===== config.mk =====
export PLATFORM = asap7
export DESIGN_NAME = pwm_generator
export DESIGN_NICKNAME = d
export VERILOG_FILES = /design/src/rtl/pwm_generator.sv
export SDC_FILE = /design/constraint.sdc
export NUM_CORES = 1
export LEC_CHECK = 0
export BUFFER_PORTS_ARGS = -buffer_cell BUFx2_ASAP7_75t_R
export CELL_PAD_IN_SITES_DETAIL_PLACEMENT = 0
export CELL_PAD_IN_SITES_GLOBAL_PLACEMENT = 1
export CORE_MARGIN = 1.5
export CORE_UTILIZATION = 30
export CORNER = WC
export CTS_BUF_LIST = BUFx4_ASAP7_75t_R
export DETAILED_ROUTE_END_ITERATION = 8
export PLACE_DENSITY = 0.67
export SLEW_MARGIN = 20
export SYNTH_ARGS = -nofsm -noshare
export SYNTH_HDL_FRONTEND = slang
export SYNTH_SLANG_ARGS = --single-unit

===== constraint.sdc =====
# times in ps, capacitances in fF
create_clock -name clk -period 440 [get_ports clk]
set_input_delay 22 -clock clk [delete_from_list [all_inputs] [get_ports clk]]
set_output_delay 22 -clock clk [all_outputs]
set_load 3 [all_outputs]

===== src/rtl/pwm_generator.sv =====
// Free-running single-channel PWM: a WIDTH-bit counter sets a 2^WIDTH-clock period,
// and a registered unsigned compare against duty_cycle sets the high time.
module pwm_generator #(
    parameter int unsigned WIDTH = 8
) (
    input  logic             clk,
    input  logic             rst,
    input  logic [WIDTH-1:0] duty_cycle,
    output logic             pwm_out
);

    logic [WIDTH-1:0] cnt_q;
    logic [WIDTH-1:0] cnt_d;
    logic             pwm_q;
    logic             pwm_d;

    // Compare uses the pre-increment count, so the output lags the counter by one clock.
    always_comb begin
        cnt_d = cnt_q + WIDTH'(1);
        pwm_d = (cnt_q < duty_cycle);
    end

    always_ff @(posedge clk or negedge rst) begin
        if (!rst) begin
            cnt_q <= '0;
            pwm_q <= 1'b0;
        end else begin
            cnt_q <= cnt_d;
            pwm_q <= pwm_d;
        end
    end

    assign pwm_out = pwm_q;

endmodule


==> summary.md, run 1 <==
| Metric | Value |
|---|---|
| Depth of the CTS H-tree | `1` |
| Clock root buffer | `BUFx4` |
| Fin. max-slew vios | `0` |
| Final routed DRC violation total | `0` |
| Unique masters post-synth | `20` |
| Status | `finished, violations left` |
| Power Dens Cells | `3860 mW/mm2` |
| Ys async rst share | `100%` |
| Crit. End Element | `flip-flop` |
| Most frequent cell after synthesis | `DFFASRHQNx1` |
| Sequential-to-total area share from yosys stat | `50.6%` |
| Post-DP HPWL | `88.5 um` |
| DRT iter0 DRCs | `18` |
| Dominant cells by area after synthesis | `DFFASRHQNx1 (51%), XOR2x2 (9.5%), OA222x2 (5.2%)` |
| Clock tree from TritonCTS | `done` |
| Clk sinks | `9` |
| Worst vdd ir | `1.52 mV` |
| Top Ports | `11` |
| Vias per Instance | `4.73` |
| Vias post-DR | `454` |
| Synth Instances | `38` |
| Vias in the first global route | `479` |
| Count of input and output buffers | `10` |
| Worst-case clock buffer depth | `2` |
| Skew-Pair Late Insertion Delay | `67 ps` |
| Num CTS Buffers | `3` |
| Synth Cell Area | `6.74 um2` |
| Fin. Hold Viols | `5` |
| Die Span Y | `7.74 um` |
| Critical-path cell list | `OR4x1 > OR2x2 > OR3x1 > XNOR2x1` |
| Die span in x | `7.74 um` |
| P&R area growth vs syn | `39.0%` |
| Leakage | `0.0956 uW` |
| Setup TNS | `0 ps` |
| Die area | `59.9 um2` |
| Minimum clock period | `351 ps` |
| Placement Cell Area | `8.81 um2` |
| M4 Routed Length | `8 um` |
| Max-Cap Viols | `0` |
| Area fraction of the dominant cell type after synthesis | `50.6%` |
| Detailed Routing Iterations Pass 1 | `2` |
| M3 wire len | `42 um` |
| Final setup viols | `0` |
| Total wire length | `109 um` |
| Synth Warn # | `1` |
| Crit path largest cell delay | `124 ps` |
| Pin count of the biggest net entering global routing | `10` |
| Most frequent cells after synthesis | `DFFASRHQNx1 (9), XOR2x2 (4), INVx1 (3)` |
| WP data required | `480 ps` |
| Max Fanout on Critical Path | `6` |
| Worst Setup Start Kind | `flip-flop` |
| Worst r2r path cells | `4` |
| Dpl ws | `87.6 ps` |
| Total GRT Usage | `2.66%` |
| Overflow after GRT | `0` |
| Rel. slew slack | `70.8%` |
| FF+latch count, synth | `9` |
| Max Clock Skew | `2.69 ps` |
| Fin Hold WS | `-1.12 ps` |
| Worst min path class | `primary input to asynchronous set/reset pin` |
| Critical path's slowest cell | `DFFASRHQNx1` |
| Worst-margin pin slew | `93.3 ps` |
| Total power | `36.1 uW` |
| DR WL/cell | `1.14 um` |
| R2R setup slack | `89 ps` |
| Fmax | `2.85 GHz` |
| # diodes | `0` |
| Initial core utilization | `31.2%` |
| Fin area | `9.36 um2` |
| Nets@finish | `73` |
| Main synth FF type | `DFFASRHQNx1` |
| Final period utilization | `79.7%` |
| Post-route ant nets | `0` |
| PnR worst setup slack | `89.4 ps` |
| WP data arrival | `390 ps` |
| R2r endpoint | `cnt_q[7]` |
| Std cell rows | `17` |
| M2 wire length | `47 um` |
| RSZ-0062 raised after global routing | `no` |
| Clock transition at path regs | `22 ps` |
| Area leader, netlist | `DFFASRHQNx1` |
| Critical path class | `flip-flop to flip-flop` |
| Failing checks | `negative hold slack` |
| Critical R2R Launch | `cnt_q[2]` |
| Syn Area/Cell | `0.177 um2` |
| Share of cells above drive strength 1 | `50.0%` |
| Core Region | `21.6 um2` |
| Gpl congestion | `0.457` |
| First-pass GRT wire length | `197 um` |
==> cell families after synthesis <==
kind of cell | after synthesis | share of synthesized area [%]
xor+xnor | 6 | 14.5
flops | 9 | 50.6
buf+inv | 3 | 1.95
compound gates | 10 | 19.7
other cells | 1 | 0.649
simple gates | 8 | 10.6
fa+ha+maj | 1 | 1.95
==> registers in the layout, indices dropped and copies added (netlist names) <==
signal   cells
cnt_q        8
pwm_out      1
==> power by group <==
part           total [uW]  internal (uW)  leakage, uW  switching, uW
clock network        19.1           12.7      0.00660           6.41
registers            13.4           13.4       0.0214         0.0301
logic                3.62           1.84       0.0676           1.72
==> final cells by class <==
| class | instances | area, um2 |
|---|---|---|
| Fill cell | 124 | 12.2 |
| Clock buffer | 4 | 0.408 |
| Inverter | 3 | 0.131 |
| Sequential cell | 9 | 3.41 |
| Tie cell | 9 | 0.394 |
| Timing Repair Buffer | 12 | 0.875 |
| Tap cell | 34 | 0.991 |
| Multi-Input combinational cell | 25 | 3.15 |
==> routing by layer <==
layer	up-vias	share of wire (%)	track usage (%)
M6	0	0	0
M5	0	8.3	1.71
M1	176	-	-
M3	24	39	4.24
M7	-	0	0
M4	10	7.3	1.89
M2	244	43	5.48
==> metrics by stage <==
stage,utilization (%),std cells
after floorplan,-,46
after global placement,40.8,90
after detailed placement,40.8,90
after CTS,43.4,96
after global routing,43.4,96
final,43.4,96
==> cells in the final DEF (no fill, tap or decap) <==
cell type	instances
BUFx2	12
DFFASRHQNx1	9
TIEHIx1	9
XOR2x2	4
BUFx4	4
INVx1	3
OR2x2	2
OR3x1	2
OAI21x1	2
AND2x2	2
OA222x2	2
OR4x1	1
XNOR2x1	1
XNOR2x2	1
AO221x1	1
AO21x1	1
NOR2x1	1
AO32x1	1
AO222x2	1
OA211x2	1
MAJx2	1
OA21x2	1
==> worst max path at each step <==
stage	endpoint	slack (ps)	depth (start not counted)	start
final	cnt_q[7]	89	4	cnt_q[2]
after CTS	cnt_q[7]	89	4	cnt_q[2]
after detailed placement	cnt_q[7]	88	4	cnt_q[2]
after global routing	cnt_q[7]	80	4	cnt_q[2]
after global placement	cnt_q[7]	90	4	cnt_q[2]
after floorplan	cnt_q[7]	100	4	cnt_q[2]
==> critical path: cells and delay by family (launching register included) <==
kind	cells	cell delay (ps)
DFF	1	124
and+or+nand+nor	3	178
xor gates and xnor gates	1	20
==> timing repair <==
action / CTS / global route
endpoints found under the setup margin: 0 / 0
setup buffers: 0 / 0
endpoints found under the hold margin: 9 / 0
hold buffers: 2 / 0
resized for setup: 0 / 0
No activity file was read; power rests on OpenSTA's default activity.
==> inputs of run 2 (changes only) <==
- PLACE_DENSITY: 0.67 -> 0.69
- clock period: 440 -> 320 ps (I/O delays scaled with it)
==> run 2 against run 1 <==
Clock skew fell by 1.1 ps. Critical path depth did not move. Global-route usage rose by 0.13 points. Cell area rose by 6.2%. The flow finishes with violations (negative setup slack). Largest power group unchanged. Sequential share of layout area fell by 2.1 points. Critical endpoint unchanged. Flip-flop and latch count did not move. Sequential power rose by 37%. Largest cell class unchanged. Critical path type unchanged. Core utilization rose by 2.7 points. Cell count rose by 8.3%.
==> summary.md, run 2 (synthesized netlist as in run 1, its figures left out) <==
| Metric | Value |
|---|---|
| Final routed DRC violation total | `0 (unchanged)` |
| Clock root buffer | `BUFx4 (unchanged)` |
| Post-route ant nets | `0 (unchanged)` |
| Critical path's slowest cell | `DFFASRHQNx1 (unchanged)` |
| Clock transition at path regs | `22 ps (about the same)` |
| PnR worst setup slack | `-0.0386 ps (was 89.4 ps)` |
| Most frequent cells in the layout | `BUFx2 (20), DFFASRHQNx1 (9), TIEHIx1 (9) (was BUFx2 (12), DFFASRHQNx1 (9), TIEHIx1 (9))` |
| Pin count of the biggest net entering global routing | `10 (unchanged)` |
| WP depth | `4 (unchanged)` |
| Clk sinks | `9 (unchanged)` |
| Max Clock Skew | `1.64 ps (was 2.69 ps)` |
| Worst-margin pin slew | `80.4 ps (was 93.3 ps)` |
| Final setup viols | `1 (was 0)` |
| M4 Routed Length | `8 um (unchanged)` |
| Total power | `50.4 uW (was 36.1 uW)` |
| Post-cts resize count | `0 (unchanged)` |
| WP data arrival | `358 ps (was 390 ps)` |
| Max Fanout on Critical Path | `4 (was 6)` |
| Final period utilization | `100% (was 79.7%)` |
| Die area | `59.9 um2 (unchanged)` |
| Crit path buf inv count | `0 (unchanged)` |
| Fin. Hold Viols | `0 (was 5)` |
| Minimum clock period | `320 ps (was 351 ps)` |
| Vias per Instance | `4.75 (was 4.73)` |
| Worst vdd ir | `1.27 mV (was 1.52 mV)` |
| Flop pwr share | `36.5% (was 37.1%)` |
| Post-DP HPWL | `97.5 um (was 88.5 um)` |
| Power Dens Cells | `5070 mW/mm2 (was 3860 mW/mm2)` |
| Number of flip-flops under the largest register name | `8 (unchanged)` |
| Pint | `38.4 uW (was 27.9 uW)` |
| M2 wire length | `56 um (was 47 um)` |
| Die span in x | `7.74 um (unchanged)` |
| Hold path startpoint | `duty_cycle[7]` |
| Count of input and output buffers | `10 (unchanged)` |
| Leakage | `0.108 uW (was 0.0956 uW)` |
| Switching share of power | `23.6% (was 22.6%)` |
| Crit. End Element | `flip-flop (unchanged)` |
| Detailed Routing Iterations Pass 1 | `2 (unchanged)` |
| Clock tree from TritonCTS | `done (unchanged)` |
| WP data required | `358 ps (was 480 ps)` |
| Critical R2R Launch | `cnt_q[2] (unchanged)` |
| Dpl ws | `-0.928 ps (was 87.6 ps)` |
| Vias post-DR | `494 (was 454)` |
| Total GRT Usage | `2.79% (was 2.66%)` |
| P&R area growth vs syn | `47.6% (was 39.0%)` |
| Crit path largest cell delay | `103 ps (was 124 ps)` |
| Die Span Y | `7.74 um (unchanged)` |
| Worst min path class | `primary input to flip-flop (was primary input to asynchronous set/reset pin)` |
| Gpl congestion | `0.489 (was 0.457)` |
| R2R setup slack | `-0.04 ps (was 89 ps)` |
| Placement Cell Area | `9.32 um2 (was 8.81 um2)` |
| M3 wire len | `49 um (was 42 um)` |
| Max-Cap Viols | `0 (unchanged)` |
| Overflow after GRT | `0 (unchanged)` |
| Worst-case clock buffer depth | `2 (unchanged)` |
| CP top delay family | `simple AND/OR/NAND/NOR gates (unchanged)` |
| Top Ports | `11 (unchanged)` |
| Logic pwr share | `10.3% (was 10.0%)` |
| Switch Pwr | `11.9 uW (was 8.17 uW)` |
| Biggest register | `cnt_q (unchanged)` |
| Worst r2r path cells | `4 (unchanged)` |
| Depth of the CTS H-tree | `1 (unchanged)` |
| Critical-path cell list | `OR4x1 > OR2x2 > OR3x1 > XNOR2x1 (unchanged)` |
| Total wire length | `123 um (was 109 um)` |
| Fmax | `3.12 GHz (was 2.85 GHz)` |
| Fin area | `9.94 um2 (was 9.36 um2)` |
| Share of cells above drive strength 1 | `55.7% (was 50.0%)` |
| RSZ-0062 raised after global routing | `yes (was no)` |
| Setup TNS | `-0.0386 ps (was 0 ps)` |
| Fin. max-slew vios | `0 (unchanged)` |
| Core Region | `21.6 um2 (unchanged)` |
| Critical path class | `flip-flop to flip-flop (unchanged)` |
| Rel. slew slack | `74.9% (was 70.8%)` |
| Std cell rows | `17 (unchanged)` |
| Commonest non-fill, non-tap cell in the layout | `BUFx2 (unchanged)` |
| Critical Path Start | `cnt_q[2] (unchanged)` |
| Worst Setup Start Kind | `flip-flop (unchanged)` |
| Clock power share | `53.1% (was 52.8%)` |
| Vias in the first global route | `446 (was 479)` |
| Skew-Pair Late Insertion Delay | `67 ps (about the same)` |
| Final-layout fill cell count | `114 (was 124)` |
| Nets@finish | `81 (was 73)` |
| Failing checks | `negative setup slack (was negative hold slack)` |
| # diodes | `0 (unchanged)` |
| Hold Path Depth | `3` |
| First-pass GRT wire length | `200 um (was 197 um)` |
| Status | `finished, violations left (unchanged)` |
| Num CTS Buffers | `3 (unchanged)` |
| DRT iter0 DRCs | `20 (was 18)` |
| DR WL/cell | `1.18 um (was 1.14 um)` |
| Initial core utilization | `31.2% (unchanged)` |
run 2: changes by cell type in the layout (fill, tap and decap cells not counted):
cell and delta:
BUFx2 +8
run 2: worst register-to-register path: cells and delay by family (launching register included):
family / cells / stage delay (ps)
XOR/XNOR: 1 / 21
flip-flops: 1 / 103
AND/OR/NAND/NOR: 3 / 167
run 2: power groups by stage:
stage | clock (uW) | combinational, uW | sequential (uW)
2_1_floorplan | 0 | 2.09 | 18.8
3_3_place_gp | 0 | 4.68 | 18.8
3_5_place_dp | 0 | 4.70 | 18.8
4_1_cts | 27.0 | 5.18 | 18.4
5_1_grt | 28.3 | 5.52 | 18.4
6_report | 26.8 | 5.20 | 18.4
run 2: path summary, 6_finish.rpt:
check | to
worst max-delay path | cnt_q[7]
min in group asynchronous | cnt_q[5]
worst min-delay path | pwm_out
max in group asynchronous | cnt_q[3]
worst max register to register | cnt_q[7]
worst min register to register | cnt_q[0]
run 2: repair_timing:
action,4_1_cts,5_1_grt
setup endpoints to repair,1,2
hold buffers,3,0
setup buffers,0,0
pin swaps,1,0
hold endpoints to repair,9,0
run 2: stage by stage:
stage / hold WS (ps) / utilization, % / instances
after floorplan: -12.2 / - / 46
after global placement: 22.3 / 43.2 / 97
after detailed placement: 22.8 / 43.2 / 97
after CTS: 12.9 / 46.1 / 104
after global routing: 14.3 / 46.1 / 104
final: 12.5 / 46.1 / 104
run 2: final cells by class:
class | count | area, um2 | share of cell area, %
Sequential cell | 9 | 3.41 | 34.3
Clock buffer | 4 | 0.408 | 4.11
Timing Repair Buffer | 20 | 1.46 | 14.7
Tap cell | 34 | 0.991 | 9.97
Multi-Input combinational cell | 25 | 3.15 | 31.7
Inverter | 3 | 0.131 | 1.32
Tie cell | 9 | 0.394 | 3.96
run 2: routing by layer:
| metal | vias up | track usage (%) | share of wire [%] |
|---|---|---|---|
| M1 | 192 | - | - |
| M2 | 278 | 6.52 | 46 |
| M3 | 16 | 3.87 | 40 |
| M4 | 8 | 0.980 | 6.5 |
| M5 | 0 | 2.70 | 7.3 |
| M6 | 0 | 0 | 0 |
| M7 | - | 0 | 0 |
==> inputs of run 3 (changes only) <==
- BUFFER_PORTS_ARGS: -buffer_cell BUFx2_ASAP7_75t_R -> unset
- DONT_BUFFER_PORTS: unset -> 1
- PLACE_DENSITY: 0.69 -> 0.63
==> run 3 against run 2 <==
The run still ends with negative setup slack unresolved. Cell count decreased by 5.8%. Fmax decreased by 1.7%. Via count decreased by 10%. Wire length decreased by 7.3%. Critical endpoint unchanged. Largest cell class unchanged. Largest power group unchanged.
==> summary.md, run 3 (synthesized netlist as in run 1, its figures left out) <==
| Metric | Value |
|---|---|
| Total power | `48.3 uW (was 50.4 uW)` |
| Count of input and output buffers | `0 (was 10)` |
| Pin count of the biggest net entering global routing | `10 (unchanged)` |
| Gpl congestion | `0.457 (was 0.489)` |
| Critical R2R Launch | `cnt_q[1] (was cnt_q[2])` |
| Skew-Pair Late Insertion Delay | `67 ps (about the same)` |
| Status | `finished, violations left (unchanged)` |
| Rel. slew slack | `76.7% (was 74.9%)` |
| Depth of the CTS H-tree | `1 (unchanged)` |
| Post-DP HPWL | `93.3 um (was 97.5 um)` |
| Setup TNS | `-5.63 ps (was -0.0386 ps)` |
| Clock transition at path regs | `22 ps (about the same)` |
| Worst Setup Start Kind | `flip-flop (unchanged)` |
| Fmax | `3.07 GHz (was 3.12 GHz)` |
| Crit. End Element | `flip-flop (unchanged)` |
| Max-Cap Viols | `0 (unchanged)` |
| Minimum clock period | `326 ps (was 320 ps)` |
| Max Clock Skew | `2.86 ps (was 1.64 ps)` |
| Nets@finish | `75 (was 81)` |
| Top Ports | `11 (unchanged)` |
| PnR worst setup slack | `-5.63 ps (was -0.0386 ps)` |
| Fin area | `9.51 um2 (was 9.94 um2)` |
| Share of cells above drive strength 1 | `51.6% (was 55.7%)` |
| Worst vdd ir | `2.02 mV (was 1.27 mV)` |
| Critical path class | `flip-flop to flip-flop (unchanged)` |
| DR WL/cell | `1.16 um (was 1.18 um)` |
| Initial core utilization | `31.2% (unchanged)` |
| WP data required | `355 ps (was 358 ps)` |
| P&R area growth vs syn | `41.1% (was 47.6%)` |
| Total GRT Usage | `2.51% (was 2.79%)` |
| M3 wire len | `48 um (was 49 um)` |
| Number of cells after detailed placement | `88 (was 97)` |
| Most frequent cells in the layout | `BUFx2 (14), DFFASRHQNx1 (9), TIEHIx1 (9) (was BUFx2 (20), DFFASRHQNx1 (9), TIEHIx1 (9))` |
| Power Dens Cells | `5080 mW/mm2 (was 5070 mW/mm2)` |
| DRT iter0 DRCs | `5 (was 20)` |
| Std cell rows | `17 (unchanged)` |
| Post-cts resize count | `0 (unchanged)` |
| Post-route ant nets | `0 (unchanged)` |
| Total wire length | `114 um (was 123 um)` |
| Detailed Routing Iterations Pass 1 | `2 (unchanged)` |
| Fin. Hold Viols | `0 (unchanged)` |
| Clock tree from TritonCTS | `done (unchanged)` |
| Worst-margin pin slew | `74.5 ps (was 80.4 ps)` |
| Vias per Instance | `4.52 (was 4.75)` |
| Final routed DRC violation total | `0 (unchanged)` |
| Max Fanout on Critical Path | `5 (was 4)` |
| RSZ-0062 raised after global routing | `yes (unchanged)` |
| Final period utilization | `102% (was 100%)` |
| Vias in the first global route | `478 (was 446)` |
| Die Span Y | `7.74 um (unchanged)` |
| Clk sinks | `9 (unchanged)` |
| Final cell count without fillers | `98 (was 104)` |
| Failing checks | `negative setup slack (unchanged)` |
| Core Region | `21.6 um2 (unchanged)` |
| Hold path startpoint | `duty_cycle[4] (was duty_cycle[7])` |
| Critical Path Start | `cnt_q[1] (was cnt_q[2])` |
| M2 wire length | `45 um (was 56 um)` |
| First-pass GRT wire length | `188 um (was 200 um)` |
| Placement Cell Area | `8.66 um2 (was 9.32 um2)` |
| Number of flip-flops under the largest register name | `8 (unchanged)` |
| M4 Routed Length | `3 um (was 8 um)` |
| Overflow after GRT | `0 (unchanged)` |
| Vias post-DR | `443 (was 494)` |
| Commonest non-fill, non-tap cell in the layout | `BUFx2 (unchanged)` |
| Leakage | `0.103 uW (was 0.108 uW)` |
| WP data arrival | `361 ps (was 358 ps)` |
| # diodes | `0 (unchanged)` |
| Num CTS Buffers | `3 (unchanged)` |
| Die span in x | `7.74 um (unchanged)` |
| Worst min path class | `primary input to flip-flop (unchanged)` |
| Final setup viols | `1 (unchanged)` |
| Post-CTS setup buffers | `0 (unchanged)` |
| Fin. max-slew vios | `0 (unchanged)` |
| Die area | `59.9 um2 (unchanged)` |
| Worst-case clock buffer depth | `2 (unchanged)` |
| Clock root buffer | `BUFx4 (unchanged)` |
| Biggest register | `cnt_q (unchanged)` |
| Dpl ws | `-8.21 ps (was -0.928 ps)` |
## run 3: changes by cell type in the layout (fill, tap and decap cells not counted), sizes merged
cell	previous run	this run
BUF	24	18
## run 3: area by class of cell
cell class,count,area [um2]
Inverter,3,0.131
Sequential cell,9,3.41
Timing Repair Buffer,14,1.02
Tap cell,34,0.991
Fill cell,114,12.1
Clock buffer,4,0.408
Multi-Input combinational cell,25,3.15
Tie cell,9,0.394
## run 3: stage by stage
| stage | utilization (%) | hold WS [ps] |
|---|---|---|
| 2_1_floorplan | - | -12.2 |
| 3_3_place_gp | 40.2 | -12.0 |
| 3_5_place_dp | 40.2 | -12.0 |
| 4_1_cts | 44.1 | 2.27 |
| 5_1_grt | 44.1 | 0.571 |
| 6_report | 44.1 | 2.93 |
## run 3: power by group
group / leakage (uW) / internal [uW] / switching (uW)
combinational: 0.0755 / 1.78 / 1.79
clock: 0.00660 / 17.4 / 8.78
sequential: 0.0214 / 18.4 / 0.0392
## run 3: path summary, 6_finish.rpt
path,end,slack [ps],cells after the start
max in group asynchronous,cnt_q[7],282,4
max,cnt_q[7],-6,4
max reg2reg,cnt_q[7],-6,4
min in group asynchronous,cnt_q[2],17,4
min,pwm_out,3,2
min reg2reg,cnt_q[4],120,1
## run 3: what timing repair did
item | CTS | global route
hold buffers | 6 | 0
hold endpoints to repair | 10 | 0
setup endpoints to repair | 2 | 3
pin swaps | 1 | 1
cloned | 0 | 0
## run 3: critical path, cell delays in order (launching register included)
cell and delay (ps):
DFFASRHQNx1 109, OR4x1 66, OR2x2 45, OR3x1 53
XNOR2x1 21
## run 3: metal layers
metal	up-vias	part of all wire, %	track usage (%)
M1	179	-	-
M2	238	39	4.56
M3	17	42	4.67
M4	9	2.6	0.630
M5	0	15	2.56
M6	0	0	0
M7	-	0	0
